## config.mk

```make
export PLATFORM = asap7
export DESIGN_NAME = shift_pipe_unit
export DESIGN_NICKNAME = d
export VERILOG_FILES = /design/src/rtl/shift_pipe_unit.sv
export SDC_FILE = /design/constraint.sdc
export NUM_CORES = 1
export LEC_CHECK = 0
export BUFFER_PORTS_ARGS = -buffer_cell BUFx2_ASAP7_75t_R
export CORE_MARGIN = 3
export CORE_UTILIZATION = 45
export CORNER = WC
export CTS_BUF_LIST = BUFx4_ASAP7_75t_R BUFx8_ASAP7_75t_R
export CTS_CLUSTER_SIZE = 16
export DETAILED_ROUTE_END_ITERATION = 10
export PLACE_DENSITY = 0.71
export SLEW_MARGIN = 20
export SYNTH_ARGS = -nofsm -noshare
export SYNTH_HDL_FRONTEND = slang
export SYNTH_SLANG_ARGS = --single-unit
```

## constraint.sdc

```tcl
# times in ps, capacitances in fF
create_clock -name clk -period 490 [get_ports clk]
set_input_delay 0 -clock clk [delete_from_list [all_inputs] [get_ports clk]]
set_output_delay 0 -clock clk [all_outputs]
set_load 1 [all_outputs]
```

## src/rtl/shift_pipe_unit.sv

```systemverilog
// shift_pipe_unit: pipelined barrel shifter/rotator. Stage k applies a 2^k step; valid/ready on both sides.
// Ports: clk, rst_n (async, active low).
//        in_valid/in_ready accept {data_in, shift, mode, tag_in}.
//        out_valid/out_ready retire {data_out, tag_out, out_err} in acceptance order.
module shift_pipe_unit #(
    parameter int WIDTH = 8,
    parameter int TAG_W = 4
) (
    input  logic                     clk,
    input  logic                     rst_n,
    input  logic                     in_valid,
    output logic                     in_ready,
    input  logic [WIDTH-1:0]         data_in,
    input  logic [$clog2(WIDTH)-1:0] shift,
    input  logic [2:0]               mode,
    input  logic [TAG_W-1:0]         tag_in,
    output logic                     out_valid,
    input  logic                     out_ready,
    output logic [WIDTH-1:0]         data_out,
    output logic [TAG_W-1:0]         tag_out,
    output logic                     out_err
);
    localparam int SHW = $clog2(WIDTH);
    localparam logic [2:0] SLL = 3'd0, SRL = 3'd1, SRA = 3'd2, ROL = 3'd3, ROR = 3'd4;

    logic [SHW-1:0]   v, er, ld, s_v, s_er;
    logic [WIDTH-1:0] d    [SHW];
    logic [WIDTH-1:0] s_d  [SHW];
    logic [TAG_W-1:0] tg   [SHW];
    logic [TAG_W-1:0] s_tg [SHW];
    logic [SHW-1:0]   s_sh [SHW];
    logic [2:0]       s_md [SHW];
    // the last stage has no further shift step, so it keeps neither amount nor mode
    logic [SHW-1:0]   sh   [SHW-1];
    logic [2:0]       md   [SHW-1];

    // one conditional step of 2^k; illegal modes pass the (already zeroed) data through
    function automatic logic [WIDTH-1:0] step(input logic [WIDTH-1:0] x, input logic [2:0] m,
                                              input logic b, input int k);
        logic signed [WIDTH-1:0] sx;
        logic [WIDTH-1:0] sra;
        int n;
        n = 1 << k;
        sx = x;
        sra = sx >>> n;
        return !b ? x :
               m == SLL ? x << n :
               m == SRL ? x >> n :
               m == SRA ? sra :
               m == ROL ? (x << n) | (x >> (WIDTH - n)) :
               m == ROR ? (x >> n) | (x << (WIDTH - n)) : x;
    endfunction

    // stage k may load when out_ready is high or any stage from k to the end is empty
    always_comb begin
        ld = '0;
        for (int k = 0; k < SHW; k++)
            ld[k] = out_ready || !(&(v | SHW'((1 << k) - 1)));
    end

    always_comb begin
        s_v[0]  = in_valid;
        s_er[0] = mode > ROR;
        s_d[0]  = (mode > ROR) ? '0 : data_in;
        s_sh[0] = shift;
        s_md[0] = mode;
        s_tg[0] = tag_in;
        for (int k = 1; k < SHW; k++) begin
            s_v[k]  = v[k-1];
            s_er[k] = er[k-1];
            s_d[k]  = d[k-1];
            s_sh[k] = sh[k-1];
            s_md[k] = md[k-1];
            s_tg[k] = tg[k-1];
        end
    end

    // payload only moves with a valid op, so inputs are never sampled without a transfer
    always_ff @(posedge clk or negedge rst_n) begin
        if (!rst_n) begin
            v  <= '0;
            er <= '0;
            for (int k = 0; k < SHW; k++) begin
                d[k]  <= '0;
                tg[k] <= '0;
            end
            for (int k = 0; k < SHW - 1; k++) begin
                sh[k] <= '0;
                md[k] <= '0;
            end
        end else begin
            for (int k = 0; k < SHW; k++) begin
                if (ld[k]) v[k] <= s_v[k];
                if (ld[k] && s_v[k]) begin
                    d[k]  <= step(s_d[k], s_md[k], s_sh[k][0], k);
                    tg[k] <= s_tg[k];
                    er[k] <= s_er[k];
                end
            end
            // remaining amount shifts right so the next stage always consumes bit 0
            for (int k = 0; k < SHW - 1; k++) begin
                if (ld[k] && s_v[k]) begin
                    sh[k] <= s_sh[k] >> 1;
                    md[k] <= s_md[k];
                end
            end
        end
    end

    assign in_ready  = ld[0];
    assign out_valid = v[SHW-1];
    assign data_out  = d[SHW-1];
    assign tag_out   = tg[SHW-1];
    assign out_err   = er[SHW-1];
endmodule

```

* Word-level counts from Yosys, hierarchy flattened
Index checks and enable logic that the tools add are counted.
Word-level totals: bits in registers 51, input bits 22, logic and storage cells 67
Cells by class: order comparisons 1, eq/ne operators 12, multiplexer cells 19, bitwise gates (word level) 5, reduce and logical (&&, ||, !) cells 14
Operators with widths (number):
- two-way mux 8 bit | 19
- equality test 3 x 2 -> 1 bit (second input constant) | 6
- equality test 3 x 1 -> 1 bit (second input constant) | 3
- equality test 3 bit (second input constant) | 3
- logical NOT 3 bit | 3
- bitwise OR 4 x 8 -> 8 bit | 1
- bitwise OR 6 x 8 -> 8 bit | 1
- bitwise OR 7 x 8 -> 8 bit | 1
- bitwise OR 8 x 1 -> 8 bit | 1
- bitwise OR 8 x 2 -> 8 bit | 1
- greater-than comparator 3 bit (second input constant) | 1
- logical AND 1 bit | 3
- logical NOT 1 bit | 3
- logical OR 1 bit | 3
- AND reduction 3 bit | 1
- AND reduction 2 bit | 1

* Longest topological paths before layout
Gate-level depths: netlist of the first run.
depth after elaboration 9, gate-level depth with buffers 7, depth with buffers taken out 5

* Worst setup path before layout of the first run
OpenSTA, ideal clock, no wires.
path kind reg-to-reg, from register v[1], to register d[8] (netlist name), data arrival time 347.9 ps, path slack 108.1 ps, cell stages (with the launch flop) 7, buffers on the path 2, period minus slack after synthesis 381.9 ps, cells stage by stage DFFASRHQNx1 -> NOR3x2 -> OR2x2 -> BUFx3 -> BUFx3 -> NAND2x1 -> OA21x2
On the way: longest elaborated chain between the ends 4
Ends and longest elaborated chain:
- from (decl) | RTL line 26 | logic [SHW-1:0] v, er, ld, s_v, s_er;
- from (signal, indexed assignment) | RTL line 93 | if (ld[k]) v[k] <= s_v[k];
- AND reduction 2 bit | RTL line 58 | ld[k] = out_ready || !(&(v | SHW'((1 << k) - 1)));
- logical NOT 1 bit | RTL line 58
- logical OR 1 bit | RTL line 58
- logical AND 1 bit | RTL line 94 | if (ld[k] && s_v[k]) begin
- to (signal, indexed assignment) | RTL line 95 | d[k] <= step(s_d[k], s_md[k], s_sh[k][0], k);
- to (decl) | RTL line 27 | logic [WIDTH-1:0] d [SHW];
No other way between the ends. A chain may end at the register's enable or synchronous reset.

* Worst setup path after layout of the first run
from register v[1], to register d[19] (netlist name)
On the way: longest elaborated chain between the ends 4
Ends and longest elaborated chain (RTL line):
- AND reduction 3 bit | 58
- logical NOT 1 bit | 58
- logical OR 1 bit | 58
- logical AND 1 bit | 94
No other way between the ends.

==> results.yml, run 1 <==
cells_and_area:
  areaGrowthSynthToFinish_pct: 20.4
  fin_util_pct: 56.1
  n_antenna_cell: 0
  seqCellArea_sq_um: 19.3
  drive_gt1_share_pct: 35.2
  num-nets-final: 495
  multi_input_area_sq_um: 24.0
  num-fill-cells: 525
sta:
  period_minus_slack_ps: 451
  final_max_slew_viol_count: 0
  tns_ps: 0
  setup_violations: 0
  worstMarginPinSlew_ps: 207
  period_share_pct: 92.0
  finalHoldViolCount: 0
  fin_skew_ps: 6.10
  fmax_mhz: 2220
  rsz0062_at_grt: "false"
  relSlewSlack_pct: 35.3
worst_setup_path:
  critPathCaptureType: "flip-flop"
  cp_max_fo: 15
  cp_data_arrival_time_ps: 511
  cp_slowest_cell: "DFFASRHQNx1"
  start_kind: "flip-flop"
  required_ps: 550
  crit_chain: "NOR3x2 > NAND2x2 > NAND2x2 > AOI21x1 > BUFx2 > AOI22x1 > BUFx2"
  critical_path_class: "reg -> reg"
  max_stage_delay_ps: 137
global_routing:
  grt_max_degree: 33
  grt_pass1_wl_um: 1570
  grt_usage_pct: 4.36
  grt_pass1_vias: 3180
  grt-ovfl-total: 0
yosys:
  ys_ff_latch: 51
  synthCells: 354
  synthTopCellsByCount: "51 x DFFASRHQNx1, 46 x AO21x1, 37 x INVx1"
  synth_area_per_cell_sq_um: 0.134
  ys_warn_count: 1
  yosysTopAreaCellShare_pct: 40.7
  syn_area_sq_um: 47.5
  ys.flop_type: "DFFASRHQNx1"
  ys_seq_area_share_pct: 40.7
  synthTopCellsByArea: "DFFASRHQNx1 41%, AO21x1 8.5%, OA21x2 6.4%, NAND2x1 4.2%, OR3x1 3.5%"
  synth_cell_type_count: 36
  synth_top_area_cell: "DFFASRHQNx1"
  synthArstFlopShare_pct: 100
  synth_most_common_cell: "DFFASRHQNx1"
power_and_ir_drop:
  seqPwrFrac_pct: 43.5
  switching_share_pct: 36.9
  peakVddDrop_mv: 2.59
  p_per_area_mw_per_mm2: 5830
  internal_power_mw: 0.210
  p_sw_mw: 0.123
  clkPwrFrac_pct: 16.0
  power_leakage_nw: 495
  combPwrFrac_pct: 40.5
clock_tree:
  cts-root-buf: "BUFx4"
  clkLatencyLatePin_ps: 86
  cts_buffer_depth: 2
  cts.sinks: 51
  h-tree-depth: 2
  clk_pin_slew_ps: 49
  cts_inserted_buffers: 5
  cts_resized: 0
  cts_tree: "built"
route:
  wl_per_cell_um: 1.76
  vias: 3530
  drt_first_pass_iters: 3
  vias_per_cell: 6.44
  drt_iter0_markers: 116
  ant_nets: 0
  routed_wl_um: 966
  drc_errors: 0
die:
  coreArea_sq_um: 102
  initial_core_util_pct: 46.6
  placementRows: 37
  die_h_um: 16.3
  fp.dieW_um: 16.3
  dieArea_sq_um: 265
  io-pin-count: 37
placed_design:
  io_buffers: 36
  place_congestion: 0.529
  dp_hpwl_um: 728
outcome:
  status: "complete, no violations"
min_path:
  hold_class: "in -> reg"
flow_run:
  cap_viol_max_count: 0
cells in the final DEF, fill, tap and decap left out, drive strengths merged, types with 3 or more instances in the layout:
| master | count |
|---|---|
| AND2 | 16 |
| AND3 | 15 |
| AND4 | 4 |
| AO21 | 46 |
| AOI21 | 11 |
| AOI22 | 7 |
| BUF | 97 |
| DFFASRHQN | 51 |
| INV | 40 |
| NAND2 | 25 |
| NOR2 | 13 |
| OA21 | 30 |
| OA211 | 8 |
| OAI21 | 4 |
| OAI22 | 8 |
| OR2 | 4 |
| OR3 | 19 |
| OR4 | 8 |
| TIEHI | 51 |
| XNOR2 | 3 |
sequential cells by signal, indices dropped and copies added, names as in the netlist:
register  count
md            6
s_tg          8
er            3
v             3
data_out      8
tag_out       4
s_sh          3
d            16
worst max-delay path: cells and delay by family (launching register included):
kind	cells	cell delay, ps
buffers and inverters	2	72
and+or+nand+nor	3	163
DFF	1	137
AOI/OAI and AO/OA	2	49
stage by stage:
stage / hold slack (ps) / power, mW / instance area, sq um / setup WS [ps] / instances
final: 2.21 / 0.334 / 57.2 / 39.3 / 548
after global routing: 1.74 / 0.348 / 57.2 / 23.1 / 548
after CTS: 0.451 / 0.335 / 57.2 / 44.7 / 548
after detailed placement: 31.5 / 0.276 / 52.4 / 69.4 / 489
after global placement: 30.0 / 0.274 / 52.4 / 74.5 / 489
after floorplan: -28.2 / 0.257 / 49.7 / 108 / 404
power groups by stage:
| stage | registers, mW | clock network [mW] | logic, mW |
|---|---|---|---|
| 6_report | 0.145 | 0.0533 | 0.135 |
| 4_1_cts | 0.145 | 0.0536 | 0.136 |
| 2_1_floorplan | 0.140 | 0 | 0.117 |
| 3_5_place_dp | 0.148 | 0 | 0.128 |
| 5_1_grt | 0.147 | 0.0564 | 0.144 |
| 3_3_place_gp | 0.147 | 0 | 0.127 |
layer usage:
metal / GRT usage (%) / routed length, um / up-vias
M7: 0 / 0 / -
M6: 0 / 0 / 0
M5: 1.35 / 36 / 0
M4: 1.64 / 95 / 26
M3: 8.94 / 475 / 175
M2: 9.16 / 358 / 1931
M1: - / - / 1398
repair_timing:
| item | CTS | global route |
|---|---|---|
| hold buffers | 51 | 0 |
| hold endpoints to repair | 57 | 0 |
| setup buffers | 0 | 0 |
| setup endpoints to repair | 0 | 0 |
kinds of logic after synthesis:
logic type                 synth area share [%]
other                                    0.0920
DFF                                        40.7
xor gates and xnor gates                   1.41
buffers and inverters                      8.68
AOI/OAI and AO/OA                          28.4
and+or+nand+nor                            20.5
adders and majority gates                 0.276
path summary, 6_finish.rpt:
check,start,depth (start not counted),slack (ps),end
setup / recovery,v[1],7,39,d[19]
hold / removal,in_valid,4,2,s_sh[3]
setup reg to reg,v[1],7,39,d[19]
hold reg to reg,data_out[1],1,81,data_out[1]
max in group asynchronous,rst_n,5,395,d[13]
min in group asynchronous,rst_n,5,7,s_tg[7]
area by class of cell:
cell class | instances | share of cell area, %
Inverter | 38 | 2.93
Timing Repair Buffer | 92 | 11.7
Tie cell | 51 | 3.90
Clock buffer | 5 | 0.892
Tap cell | 74 | 3.77
Sequential cell | 51 | 33.8
Clock inverter | 3 | 0.968
Multi-Input combinational cell | 234 | 42.0
(Power assumes the default switching activity.)
==> run 2, diff against run 1 <==
Settings changed: ABC_AREA set to 1, RECOVER_POWER set to 100.
==> run 2 against run 1 <==
The flow now finishes with violations (negative hold slack); total power increased by 3.9%; register-to-register slack about the same; synthesized cell count rose by 21%; largest cell class unchanged; largest power group is now combinational logic.
==> results.yml, run 2 <==
route:
  drt_first_pass_iters: 4
  wl_per_cell_um: 1.68
  ant_nets: 0
  drc_errors: 0
  drt_iter0_markers: 146
  vias_per_cell: 6.12
  routed_wl_um: 1080
  vias: 3941
outcome:
  violations: "negative hold slack"
  status: "finished, violations left"
clock_tree:
  clkLatencyLatePin_ps: 88
  cts-root-buf: "BUFx4"
  cts_setup_buffers: 0
  cts_buffer_depth: 2
  cts_inserted_buffers: 5
  cts.sinks: 51
  clk_pin_slew_ps: 48
  cts_tree: "built"
  h-tree-depth: 2
yosys:
  synth_area_per_cell_sq_um: 0.128
  synthArstFlopShare_pct: 100
  synth_cell_type_count: 31
  synthTopCellsByCount: "57 x NOR2x1, 55 x AO21x1, 51 x DFFASRHQNx1, 51 x INVx1, 38 x OAI21x1"
  synthTopCellsByArea: "DFFASRHQNx1 35%, NOR2x1 9.1%, AO21x1 8.8%, OAI21x1 8.1%, AOI21x1 6.6%"
  ys_seq_area_share_pct: 35.3
  ys.flop_type: "DFFASRHQNx1"
  yosysTopAreaCellShare_pct: 35.3
  ys_warn_count: 1
  ys_ff_latch: 51
  synth_top_area_cell: "DFFASRHQNx1"
  synthCells: 429
  synth_most_common_cell: "NOR2x1"
  syn_area_sq_um: 54.7
global_routing:
  grt_usage_pct: 4.58
  grt-ovfl-total: 0
  grt_pass1_vias: 3710
  grt_max_degree: 36
  grt_pass1_wl_um: 1780
sta:
  hold_slack_ps: -3.83
  worstMarginPinSlew_ps: 229
  fin_skew_ps: 7.70
  period_share_pct: 92.1
  rsz0062_at_grt: "false"
  finalHoldViolCount: 4
  period_minus_slack_ps: 451
  relSlewSlack_pct: 28.5
  fmax_mhz: 2220
  tns_ps: 0
  setup_violations: 0
  final_max_slew_viol_count: 0
cells_and_area:
  areaGrowthSynthToFinish_pct: 19.0
  largest_register: "d"
  num-fill-cells: 637
  final_cell_mix: "103 x BUFx2, 58 x NOR2x1, 55 x AO21x1"
  multi_input_area_sq_um: 29.8
  seqCellArea_sq_um: 19.3
  largest_register_ffs: 16
  fin_area_sq_um: 65.2
  drive_gt1_share_pct: 27.6
  n_antenna_cell: 0
  mostFrequentLayoutCell: "BUFx2"
  num-nets-final: 587
die:
  coreArea_sq_um: 115
  die_h_um: 17.0
  initial_core_util_pct: 47.4
  fp.dieW_um: 17.0
  io-pin-count: 37
  dieArea_sq_um: 290
  placementRows: 39
worst_setup_path:
  r2r_start: "v[2]"
  endpoint: "d[23]"
  critical_path_class: "reg -> reg"
  cp_data_arrival_time_ps: 514
  r2r_setup_slack_ps: 39
  cp_max_fo: 19
  r2r_cells: 8
  start_kind: "flip-flop"
  startpoint: "v[2]"
  critPathCaptureType: "flip-flop"
  r2r_end: "d[23]"
  required_ps: 553
power_and_ir_drop:
  clkPwrFrac_pct: 15.6
  combPwrFrac_pct: 44.8
  p_per_area_mw_per_mm2: 5320
  switching_share_pct: 41.3
  seqPwrFrac_pct: 39.6
  p_sw_mw: 0.143
  power_leakage_nw: 575
  peakVddDrop_mv: 2.87
  internal_power_mw: 0.203
min_path:
  hold_class: "in -> async"
placed_design:
  dpl-instance-area_sq_um: 59.9
  io_buffers: 36
  place_congestion: 0.578
  dp_hpwl_um: 852
flow_run:
  cap_viol_max_count: 0
run 2: changes by cell type in the layout (fill, tap and decap cells not counted), sizes merged, moves of 9 or more:
cell	change
NOR2	+47
OAI21	+34
INV	+23
AOI21	+20
OR3	-15
NAND2	+14
BUF	+11
OA21	-10
AO21	+9
run 2: repair_timing:
item	CTS	global route
gates resized for setup	0	0
hold buffers	57	1
hold endpoints to repair	55	1
run 2: layout make-up:
| class | count | share of cell area (%) |
|---|---|---|
| Clock buffer | 5 | 0.783 |
| Timing Repair Buffer | 103 | 11.5 |
| Tap cell | 78 | 3.49 |
| Sequential cell | 51 | 29.7 |
| Clock inverter | 3 | 0.850 |
| Inverter | 61 | 4.50 |
| Tie cell | 51 | 3.42 |
| Multi-Input combinational cell | 292 | 45.8 |
run 2: power groups by stage:
stage / registers, mW / clock network, mW / logic (mW)
5_1_grt: 0.140 / 0.0569 / 0.166
4_1_cts: 0.138 / 0.0545 / 0.157
3_3_place_gp: 0.140 / 0 / 0.147
6_report: 0.137 / 0.0541 / 0.155
2_1_floorplan: 0.135 / 0 / 0.133
3_5_place_dp: 0.140 / 0 / 0.148
run 2: critical path: stages (launching register included):
cell,delay [ps]
DFFASRHQNx1,119
NOR2x2,37
AND2x4,40
NAND2x2,37
AND2x4,74
INVx8,27
AO21x1,40
OAI21x1,19
BUFx2,28
run 2: per-stage QoR:
step / util (%) / setup WS, ps / hold WS [ps] / instances / power (mW)
after detailed placement: 51.9 / 57.6 / 24.3 / 576 / 0.288
after global routing: 56.4 / 21.0 / 0.887 / 644 / 0.362
after floorplan: - / 103 / -28.2 / 479 / 0.268
after CTS: 56.4 / 37.8 / 0.0438 / 641 / 0.349
after global placement: 51.9 / 68.6 / 23.0 / 576 / 0.287
final: 56.4 / 38.6 / -3.83 / 644 / 0.347
run 2: cells by family after synthesis:
family | after synthesis | synth area share (%)
AOI/OAI and AO/OA | 157 | 31.0
buffers and inverters | 85 | 9.91
DFF | 51 | 35.3
other | 1 | 0.0799
and+or+nand+nor | 135 | 23.7
run 2: worst min path at each step:
stage | to | startpoint | slack, ps
floorplan | d[10] | rst_n | -28
global placement | v[2] | out_ready | 23
detailed placement | v[2] | out_ready | 24
CTS | md[3] | in_valid | 0.04
global route | data_out[2] | rst_n | 0.9
finish | data_out[2] | rst_n | -4
run 2: routing by layer:
layer	vias up	wire, um	GRT usage, %
M4	18	106	1.67
M2	2155	380	9.34
M5	0	34	1.21
M6	0	0	0
M7	-	0	0
M3	154	562	9.86
M1	1614	-	-
==> run 3, diff against run 2 <==
Settings changed: CORE_UTILIZATION 45 to 25, PLACE_DENSITY 0.71 to not set.
==> run 3 against run 2 <==
The flow now finishes without violations; first-iteration DRC count shrank 52%; sequential share of layout area shrank 0.14 points; critical path type unchanged; cell count grew 3.9%; count of clock-buffer cells in the layout grew 2; clock power shrank 9.2%; final area grew 0.47%; hold slack gained 5.7 ps; non-clock buffer count shrank 3; largest cell class unchanged; core utilization shrank 25 points.
==> results.yml, run 3 (synthesis results as in run 2) <==
global_routing:
  grt_pass1_wl_um: 1900
  grt_max_degree: 36
  grt_pass1_vias: 3766
  grt_usage_pct: 3.27
  grt-ovfl-total: 0
worst_setup_path:
  cp_data_arrival_time_ps: 513
  r2r_setup_slack_ps: 33
  cp_max_fo: 7
  r2r_start: "md[5]"
  required_ps: 546
  r2r_end: "d[13]"
  critical_path_class: "reg -> reg"
  start_kind: "flip-flop"
  critPathCaptureType: "flip-flop"
  r2r_cells: 7
min_path:
  hold_class: "in -> reg"
  holdPathStages: 4
  hold-path-endpoint: "md[3]"
  min_from: "mode[0]"
power_and_ir_drop:
  power_mw: 0.343
  p_sw_mw: 0.137
  power_leakage_nw: 570
  p_per_area_mw_per_mm2: 5230
  switching_share_pct: 40.1
  peakVddDrop_mv: 1.34
  clkPwrFrac_pct: 14.3
  seqPwrFrac_pct: 40.3
  combPwrFrac_pct: 45.4
  internal_power_mw: 0.205
placed_design:
  dp_hpwl_um: 900
  pre_cts_ws_ps: 48.5
  dpl-instance-area_sq_um: 60.6
  io_buffers: 36
  place_congestion: 0.538
  dp_cells: 602
die:
  initial_core_util_pct: 25.9
  fp.dieW_um: 20.8
  dieArea_sq_um: 432
  placementRows: 53
  coreArea_sq_um: 211
  io-pin-count: 37
  die_h_um: 20.8
cells_and_area:
  mostFrequentLayoutCell: "BUFx2"
  drive_gt1_share_pct: 27.2
  seqCellArea_sq_um: 19.3
  largest_register_ffs: 16
  fin_area_sq_um: 65.5
  n_antenna_cell: 0
  areaGrowthSynthToFinish_pct: 19.6
  final_cell_mix: "100 x BUFx2, 58 x NOR2x1, 55 x AO21x1"
  multi_input_area_sq_um: 29.8
  num-nets-final: 584
  largest_register: "d"
  fin_util_pct: 31.0
  num-fill-cells: 996
  fin_cells: 669
clock_tree:
  cts_inserted_buffers: 5
  cts.sinks: 51
  cts-root-buf: "BUFx4"
  cts_setup_buffers: 0
  h-tree-depth: 2
  clkLatencyLatePin_ps: 85
  cts_buffer_depth: 2
  clk_pin_slew_ps: 39
  cts_tree: "built"
route:
  drt_first_pass_iters: 3
  vias: 3979
  drc_errors: 0
  vias_per_cell: 5.95
  ant_nets: 0
  wl_per_cell_um: 1.69
  drt_iter0_markers: 70
  routed_wl_um: 1130
sta:
  fmax_mhz: 2190
  final.setup.worst_slack_ps: 33.0
  worstMarginPinSlew_ps: 227
  relSlewSlack_pct: 29.2
  final_max_slew_viol_count: 0
  rsz0062_at_grt: "false"
  period_share_pct: 93.3
  fin_skew_ps: 5.61
  setup_violations: 0
  hold_slack_ps: 1.85
  tns_ps: 0
  period_minus_slack_ps: 457
  finalHoldViolCount: 0
outcome:
  status: "complete, no violations"
flow_run:
  cap_viol_max_count: 0
## run 3: timing repair
| action | 4_1_cts | 5_1_grt |
|---|---|---|
| hold buffers | 57 | 0 |
| resized for setup | 0 | 0 |
| hold endpoints to repair | 55 | 0 |
## run 3: power groups by stage
stage	sequential [mW]	combinational, mW	clock [mW]
after floorplan	0.135	0.133	0
after CTS	0.138	0.157	0.0506
after detailed placement	0.141	0.149	0
after global routing	0.140	0.167	0.0536
after global placement	0.141	0.147	0
final	0.138	0.155	0.0491
## run 3: area by class of cell
| cell class | instances | area share (%) |
|---|---|---|
| timing repair buffer | 100 | 11.1 |
| sequential | 51 | 29.5 |
| clock inverter | 1 | 0.0891 |
| clock buffer | 7 | 1.09 |
| inverter | 61 | 4.48 |
| tap | 106 | 4.72 |
| multi-input combinational | 292 | 45.5 |
| tie | 51 | 3.41 |
## run 3: critical path, cell delays in order (launching register included)
cell,delay [ps]
DFFASRHQNx1,149
NAND2x1,74
NOR2x1,48
NOR2x1,59
NAND2x1,28
OAI21x1,26
AOI21x1,19
OAI21x1,23
## run 3: layer usage
metal / track usage, % / up-vias / routed length, um / share of wire (%)
M1: - / 1608 / - / -
M4: 1.31 / 23 / 104 / 9.2
M6: 0 / 0 / 0 / 0
M2: 7.69 / 2192 / 473 / 42
M3: 6.10 / 156 / 526 / 46
M5: 0.787 / 0 / 28 / 2.5
M7: 0 / - / 0 / 0
## run 3: worst max path at each step
stage	endpoint	slack, ps	startpoint	cells past startpoint
floorplan	d[15]	103	md[3]	7
global placement	d[10]	56	md[3]	6
detailed placement	d[14]	49	md[4]	7
CTS	d[21]	38	v[2]	8
global route	d[13]	19	md[5]	7
finish	d[13]	33	md[5]	7
